===== src/rtl/pc_sequencer_if.sv =====
// Fetch-front bundle: redirect requests and BTB training in, fetch PC and prediction out.
// master drives requests (pipeline control side), slave is the sequencer.
interface pc_sequencer_if #(
    parameter int XLEN = 32
);
    logic            pc_stall;
    logic            trapped;
    logic [XLEN-1:0] trap_target;
    logic            jump;
    logic [XLEN-1:0] jump_target;
    logic            upd_valid;
    logic [XLEN-1:0] upd_pc;
    logic            upd_taken;
    logic [XLEN-1:0] upd_target;
    logic            upd_mispredict;
    logic [XLEN-1:0] upd_actual_next;
    logic [XLEN-1:0] pc;
    logic            pred_taken;
    logic [XLEN-1:0] pred_target;

    modport master (
        output pc_stall, trapped, trap_target, jump, jump_target,
               upd_valid, upd_pc, upd_taken, upd_target, upd_mispredict, upd_actual_next,
        input  pc, pred_taken, pred_target
    );

    modport slave (
        input  pc_stall, trapped, trap_target, jump, jump_target,
               upd_valid, upd_pc, upd_taken, upd_target, upd_mispredict, upd_actual_next,
        output pc, pred_taken, pred_target
    );
endinterface


===== src/rtl/pc_sequencer.sv =====
// Fetch PC register with a direct-mapped BTB (2-bit counters) and prioritised redirects.
// Latency: redirects and BTB writes take effect after one edge; prediction is combinational on pc.
// Backpressure: pc_stall holds sequential/jump/predicted flow; trap and mispredict override it.
module pc_sequencer #(
    parameter int              XLEN         = 32,
    parameter logic [XLEN-1:0] RESET_VECTOR = '0,
    parameter int              BTB_ENTRIES  = 16
) (
    input logic           clk,
    input logic           reset,
    pc_sequencer_if.slave bus
);
    localparam int IDX  = $clog2(BTB_ENTRIES);
    localparam int TAGW = XLEN - IDX - 2;

    logic [XLEN-1:0]        pc_q;
    logic [BTB_ENTRIES-1:0] btb_valid;
    logic [TAGW-1:0]        btb_tag    [BTB_ENTRIES];
    logic [XLEN-1:0]        btb_target [BTB_ENTRIES];
    logic [1:0]             btb_ctr    [BTB_ENTRIES];

    logic [IDX-1:0]  pc_idx;
    logic [IDX-1:0]  upd_idx;
    logic [TAGW-1:0] pc_tag;
    logic [TAGW-1:0] upd_tag;
    logic            lookup_hit;
    logic            upd_hit;
    logic            pred_taken;
    logic [XLEN-1:0] pc_plus4;
    logic [XLEN-1:0] pred_target;
    logic [XLEN-1:0] next_pc;
    logic            unused_upd_lsb;

    assign pc_idx  = pc_q[IDX+1:2];
    assign pc_tag  = pc_q[XLEN-1:IDX+2];
    assign upd_idx = bus.upd_pc[IDX+1:2];
    assign upd_tag = bus.upd_pc[XLEN-1:IDX+2];
    assign unused_upd_lsb = ^bus.upd_pc[1:0];

    assign lookup_hit  = btb_valid[pc_idx] && (btb_tag[pc_idx] == pc_tag);
    assign upd_hit     = btb_valid[upd_idx] && (btb_tag[upd_idx] == upd_tag);
    assign pred_taken  = lookup_hit && btb_ctr[pc_idx][1];
    assign pc_plus4    = pc_q + XLEN'(4);
    assign pred_target = pred_taken ? btb_target[pc_idx] : pc_plus4;

    // Mispredict belongs to an older instruction than the ID jump, so it outranks it and the stall.
    always_comb begin
        next_pc = pred_target;
        if (bus.trapped) begin
            next_pc = bus.trap_target;
        end else if (bus.upd_valid && bus.upd_mispredict) begin
            next_pc = bus.upd_actual_next;
        end else if (bus.pc_stall) begin
            next_pc = pc_q;
        end else if (bus.jump) begin
            next_pc = bus.jump_target;
        end
    end

    always_ff @(posedge clk or posedge reset) begin
        if (reset) begin
            pc_q      <= RESET_VECTOR;
            btb_valid <= '0;
            for (int i = 0; i < BTB_ENTRIES; i++) begin
                btb_tag[i]    <= '0;
                btb_target[i] <= '0;
                btb_ctr[i]    <= 2'b01;
            end
        end else begin
            pc_q <= next_pc;
            // Training is independent of stall and redirect priority.
            if (bus.upd_valid) begin
                if (upd_hit) begin
                    if (bus.upd_taken) begin
                        if (btb_ctr[upd_idx] != 2'b11) begin
                            btb_ctr[upd_idx] <= btb_ctr[upd_idx] + 2'd1;
                        end
                        btb_target[upd_idx] <= bus.upd_target;
                    end else if (btb_ctr[upd_idx] != 2'b00) begin
                        btb_ctr[upd_idx] <= btb_ctr[upd_idx] - 2'd1;
                    end
                end else if (bus.upd_taken) begin
                    btb_valid[upd_idx]  <= 1'b1;
                    btb_tag[upd_idx]    <= upd_tag;
                    btb_target[upd_idx] <= bus.upd_target;
                    btb_ctr[upd_idx]    <= 2'b10;
                end
            end
        end
    end

    assign bus.pc          = pc_q;
    assign bus.pred_taken  = pred_taken;
    assign bus.pred_target = pred_target;
endmodule


===== src/flat_wrapper.sv =====
// flat-port wrapper written by rule: the top's interface ports become plain ports
module pc_sequencer_flat 
#(
    parameter int              XLEN         = 32,
    parameter logic [XLEN-1:0] RESET_VECTOR = '0,
    parameter int              BTB_ENTRIES  = 16
)
  (clk, reset, bus_pc_stall, bus_trapped, bus_trap_target, bus_jump, bus_jump_target, bus_upd_valid, bus_upd_pc, bus_upd_taken, bus_upd_target, bus_upd_mispredict, bus_upd_actual_next, bus_pc, bus_pred_taken, bus_pred_target);
  pc_sequencer_if #(.XLEN(XLEN)) bus_i ();
  input logic clk;
  input logic reset;
  input wire logic [$bits(bus_i.pc_stall)-1:0] bus_pc_stall;
  input wire logic [$bits(bus_i.trapped)-1:0] bus_trapped;
  input wire logic [$bits(bus_i.trap_target)-1:0] bus_trap_target;
  input wire logic [$bits(bus_i.jump)-1:0] bus_jump;
  input wire logic [$bits(bus_i.jump_target)-1:0] bus_jump_target;
  input wire logic [$bits(bus_i.upd_valid)-1:0] bus_upd_valid;
  input wire logic [$bits(bus_i.upd_pc)-1:0] bus_upd_pc;
  input wire logic [$bits(bus_i.upd_taken)-1:0] bus_upd_taken;
  input wire logic [$bits(bus_i.upd_target)-1:0] bus_upd_target;
  input wire logic [$bits(bus_i.upd_mispredict)-1:0] bus_upd_mispredict;
  input wire logic [$bits(bus_i.upd_actual_next)-1:0] bus_upd_actual_next;
  output wire logic [$bits(bus_i.pc)-1:0] bus_pc;
  output wire logic [$bits(bus_i.pred_taken)-1:0] bus_pred_taken;
  output wire logic [$bits(bus_i.pred_target)-1:0] bus_pred_target;
  assign bus_i.pc_stall = bus_pc_stall;
  assign bus_i.trapped = bus_trapped;
  assign bus_i.trap_target = bus_trap_target;
  assign bus_i.jump = bus_jump;
  assign bus_i.jump_target = bus_jump_target;
  assign bus_i.upd_valid = bus_upd_valid;
  assign bus_i.upd_pc = bus_upd_pc;
  assign bus_i.upd_taken = bus_upd_taken;
  assign bus_i.upd_target = bus_upd_target;
  assign bus_i.upd_mispredict = bus_upd_mispredict;
  assign bus_i.upd_actual_next = bus_upd_actual_next;
  assign bus_pc = bus_i.pc;
  assign bus_pred_taken = bus_i.pred_taken;
  assign bus_pred_target = bus_i.pred_target;
  pc_sequencer #(.XLEN(XLEN), .RESET_VECTOR(RESET_VECTOR), .BTB_ENTRIES(BTB_ENTRIES)) u_core (.clk(clk), .reset(reset), .bus(bus_i));
endmodule

===== config.mk =====
export PLATFORM = asap7
export DESIGN_NAME = pc_sequencer_flat
export DESIGN_NICKNAME = d
export VERILOG_FILES = /design/src/rtl/pc_sequencer_if.sv /design/src/rtl/pc_sequencer.sv /design/src/flat_wrapper.sv
export SDC_FILE = /design/constraint.sdc
export NUM_CORES = 2
export LEC_CHECK = 0
export BUFFER_PORTS_ARGS = -buffer_cell BUFx2_ASAP7_75t_R
export CELL_PAD_IN_SITES_DETAIL_PLACEMENT = 0
export CELL_PAD_IN_SITES_GLOBAL_PLACEMENT = 1
export CORE_ASPECT_RATIO = 0.6
export CORE_MARGIN = 1
export CORE_UTILIZATION = 50
export CORNER = TC
export CTS_CLUSTER_DIAMETER = 10
export DETAILED_ROUTE_END_ITERATION = 10
export GPL_ROUTABILITY_DRIVEN = 0
export PLACE_DENSITY = 0.93
export SYNTH_ARGS = -nofsm -noshare
export SYNTH_HDL_FRONTEND = slang
export SYNTH_SLANG_ARGS = --single-unit

===== constraint.sdc =====
# times in ps, capacitances in fF
create_clock -name clk -period 13430 [get_ports clk]
set_input_delay 2014.5 -clock clk [delete_from_list [all_inputs] [get_ports clk]]
set_output_delay 2014.5 -clock clk [all_outputs]
set_load 5 [all_outputs]

==> impl_metrics.tcl <==
set metrics [dict create \
    outcome "finished, violations left" \
    violations "max-slew violations" \
    vias 68000 \
    synth_xor_area_frac 0.00713 \
    worst_slew_pin_slew_ps 459 \
    synth_comb_area_leader "compound AO/OA/AOI/OAI gates" \
    fp.dieW_um 56.8 \
    end_kind "flop" \
    rsz0062_at_grt "no" \
    drive_above_1_share 0.316 \
    final_cell_mix "1475 x NAND2x1, 1063 x OA21x2, 1008 x DFFASRHQNx1, 1008 x TIEHIx1, 516 x OA211x2" \
    holdWs_ps 58.2 \
    ios 233 \
    crit_fanout 127 \
    ctsHtreeMaxLevel 2 \
    synthTopCellsByArea "DFFASRHQNx1 42%, NAND2x1 14%, OA21x2 12%" \
    r2r_setup_slack_ps 12537 \
    grt_pass1_vias 57700 \
    finClkSkew_ps 16.1 \
    timing.final.crit_share 0.223 \
    yosysTopAreaCell "DFFASRHQNx1" \
    worstSetupPathType "in -> reg" \
    netlist.area_leader.share 0.424 \
    path_cells "BUFx8 > BUFx10 > BUFx6f > OR2x2 > NOR2x1 > OR4x1 > AND4x1 > XOR2x2 > OR4x1 > NOR3x1 > AND5x1 > OR2x2 > BUFx3 > OA21x2" \
    firstDrtPassIters 5 \
    hold_viol 0 \
    rows 121 \
    r2r-end "u_core.bus.pc[25]" \
    die_y_um 34.9 \
    min_period_ps 2994 \
    final-setup-viol-count 0 \
    antenna_cells 0 \
    synth_simple_gate_area_frac 0.228 \
    vias_per_cell 8.66 \
    drv_slew 209 \
    cts_setup_buffers 0 \
    power.leakage_nw 686 \
    cts_resized 0 \
    reg2reg_from "u_core.bus.pc[4]" \
    async_flop_share 1.00 \
    grt_overflow 0 \
    reg2regPathDepth 13 \
    arrival_ps 3068 \
    utilization 0.539 \
    fillers 8795 \
    cp_slowest_cell "OR2x2" \
    area_delta_synth_final_pct 7.07 \
    grt_max_degree 133 \
    die_area_mm2 0.00198 \
    worst_slew_margin_rel -0.435 \
    cts_sinks 1008 \
    fmaxAchievable_mhz 334 \
    yosysUniqueCellTypes 40 \
    hold_class "reg -> reg" \
    cts_tree "built" \
    min_to "u_core.btb_ctr[2]" \
    final_common_cell "NAND2x1" \
    hold_path.startpoint "u_core.btb_ctr[2]" \
    total_power_mw 0.286 \
    vdd_ir_drop_max_mv 0.161 \
    ant_nets 0 \
    portBuffers 230 \
    min_delay_path_depth 1 \
    synth_seq_cells 1008 \
    drt_iter0_markers 1862 \
    drc_errors 0 \
    grt_pass1_wl_um 35800 \
    synth_fa_ha_area_frac 0 \
    start_util 0.504 \
    slowest_delay_ps 119 \
    p_per_area_mw_per_mm2 296 \
    ys_warn_count 1 \
    cap_viol_max_count 0 \
    wl_um 24700 \
    crit_start "bus_upd_pc[2]" \
    hold_buffers 0 \
    tns_ps 0 \
    post_drt_wl_per_cell_um 3.15 \
    synth-main-ff-cell "DFFASRHQNx1" \
    nNetsFinal 7609 \
    coreArea_mm2 0.00179 \
    netlist_area_um2 901 \
    critPathRequiredTime_ps 13504 \
    hpwl_um 15000 \
    syn_inst 6698 \
    cts_made_buffers 52 \
    path_clk_slew_ps 25 \
    cts_buffer_depth 3 \
    synth_compound_area_frac 0.263 \
    critPathLaunchType "primary input" \
    cts_root_buffer "BUFx16f" \
    yosysSeqAreaShare 0.424 \
    avgSynthCellArea_um2 0.135 \
    grtUsageTotal 0.145 \
    worstSkewPairLatency_ps 104 \
]
==> routing by layer <==
metal,up-vias,routed length (µm),GRT usage
M1,23000,-,-
M5,10,594,0.0223
M4,447,5090,0.0666
M3,6814,11200,0.272
M7,-,0,0
M2,37700,7880,0.356
M6,0,10,0
==> area by class of cell <==
class                   count  area (µm²)  share of cell area
multi-input cells        4543         449               0.466
flip-flops and latches   1008         382               0.396
tie cells                1008        44.1              0.0457
repair buffers            330        27.5              0.0285
clock buffers              72        25.2              0.0261
inverters                 498        22.1              0.0229
well taps                 365        10.6              0.0110
clock inverters            25        4.14             0.00429
==> logic make-up (layout without fill, tap and decap cells) <==
kind of cell    count (synthesis)  after routing
flops                        1008           1008
buf+inv                      1146            925
simple gates                 2305           2305
xor+xnor                       40             40
compound gates               2198           2198
other cells                     1           1008
==> metrics by stage <==
| step | cells | instance area, µm² | setup WS (ps) |
|---|---|---|---|
| 3_3_place_gp | 7752 | 936 | 10481 |
| 6_report | 7849 | 965 | 10436 |
| 4_1_cts | 7849 | 965 | 10491 |
| 3_5_place_dp | 7752 | 936 | 10481 |
| 2_1_floorplan | 7705 | 945 | 7574 |
| 5_1_grt | 7849 | 965 | 10446 |
==> power breakdown <==
group,total [mW],switching (mW),internal [mW]
Combinational,0.0878,0.0406,0.0467
Clock,0.0772,0.0340,0.0432
Sequential,0.121,0.0161,0.105
Total,0.286,0.0907,0.195
==> synthesized netlist by cell type, types with 10 or more instances <==
master and instances:
AOI21x1 48, OAI21x1 64, OR2x2 55, NAND3x1 23, AO31x2 39, AND3x1 149, XNOR2x2 35, BUFx2 610
NOR2x1 50, NAND2x1 1475, OR4x1 59, BUFx3 32, AND2x2 201, OA211x2 516, OR3x1 235, OA21x2 1063
OAI22x1 12, INVx1 496, DFFASRHQNx1 1008, AO22x1 37, AO21x1 361, AO32x1 10, AO221x1 20, AND4x1 41
==> worst max-delay path: cells and delay by family <==
kind | cells | cell delay, ps
XOR/XNOR | 1 | 30
AO/OA/AOI/OAI | 1 | 40
buffers and inverters | 4 | 283
AND/OR/NAND/NOR | 8 | 439
==> how the worst max path moves through the flow <==
| stage | to | slack [ps] | cells after the start |
|---|---|---|---|
| global placement | u_core.btb_tag[219] | 10481 | 14 |
| floorplan | u_core.btb_ctr[0] | 7574 | 1 |
| detailed placement | u_core.btb_tag[218] | 10481 | 14 |
| CTS | bus_pred_target[7] | 10490 | 14 |
| global route | bus_pred_target[7] | 10446 | 14 |
| finish | u_core.btb_tag[219] | 10436 | 14 |
==> state kept, by name (all words and copies together) (netlist names) <==
register and flops:
u_core.btb_ctr 32, u_core.btb_target 512, u_core.bus.pc 32, u_core.btb_tag 416, u_core.btb_valid 16
Note: power is estimated with default switching activity, not from simulation.
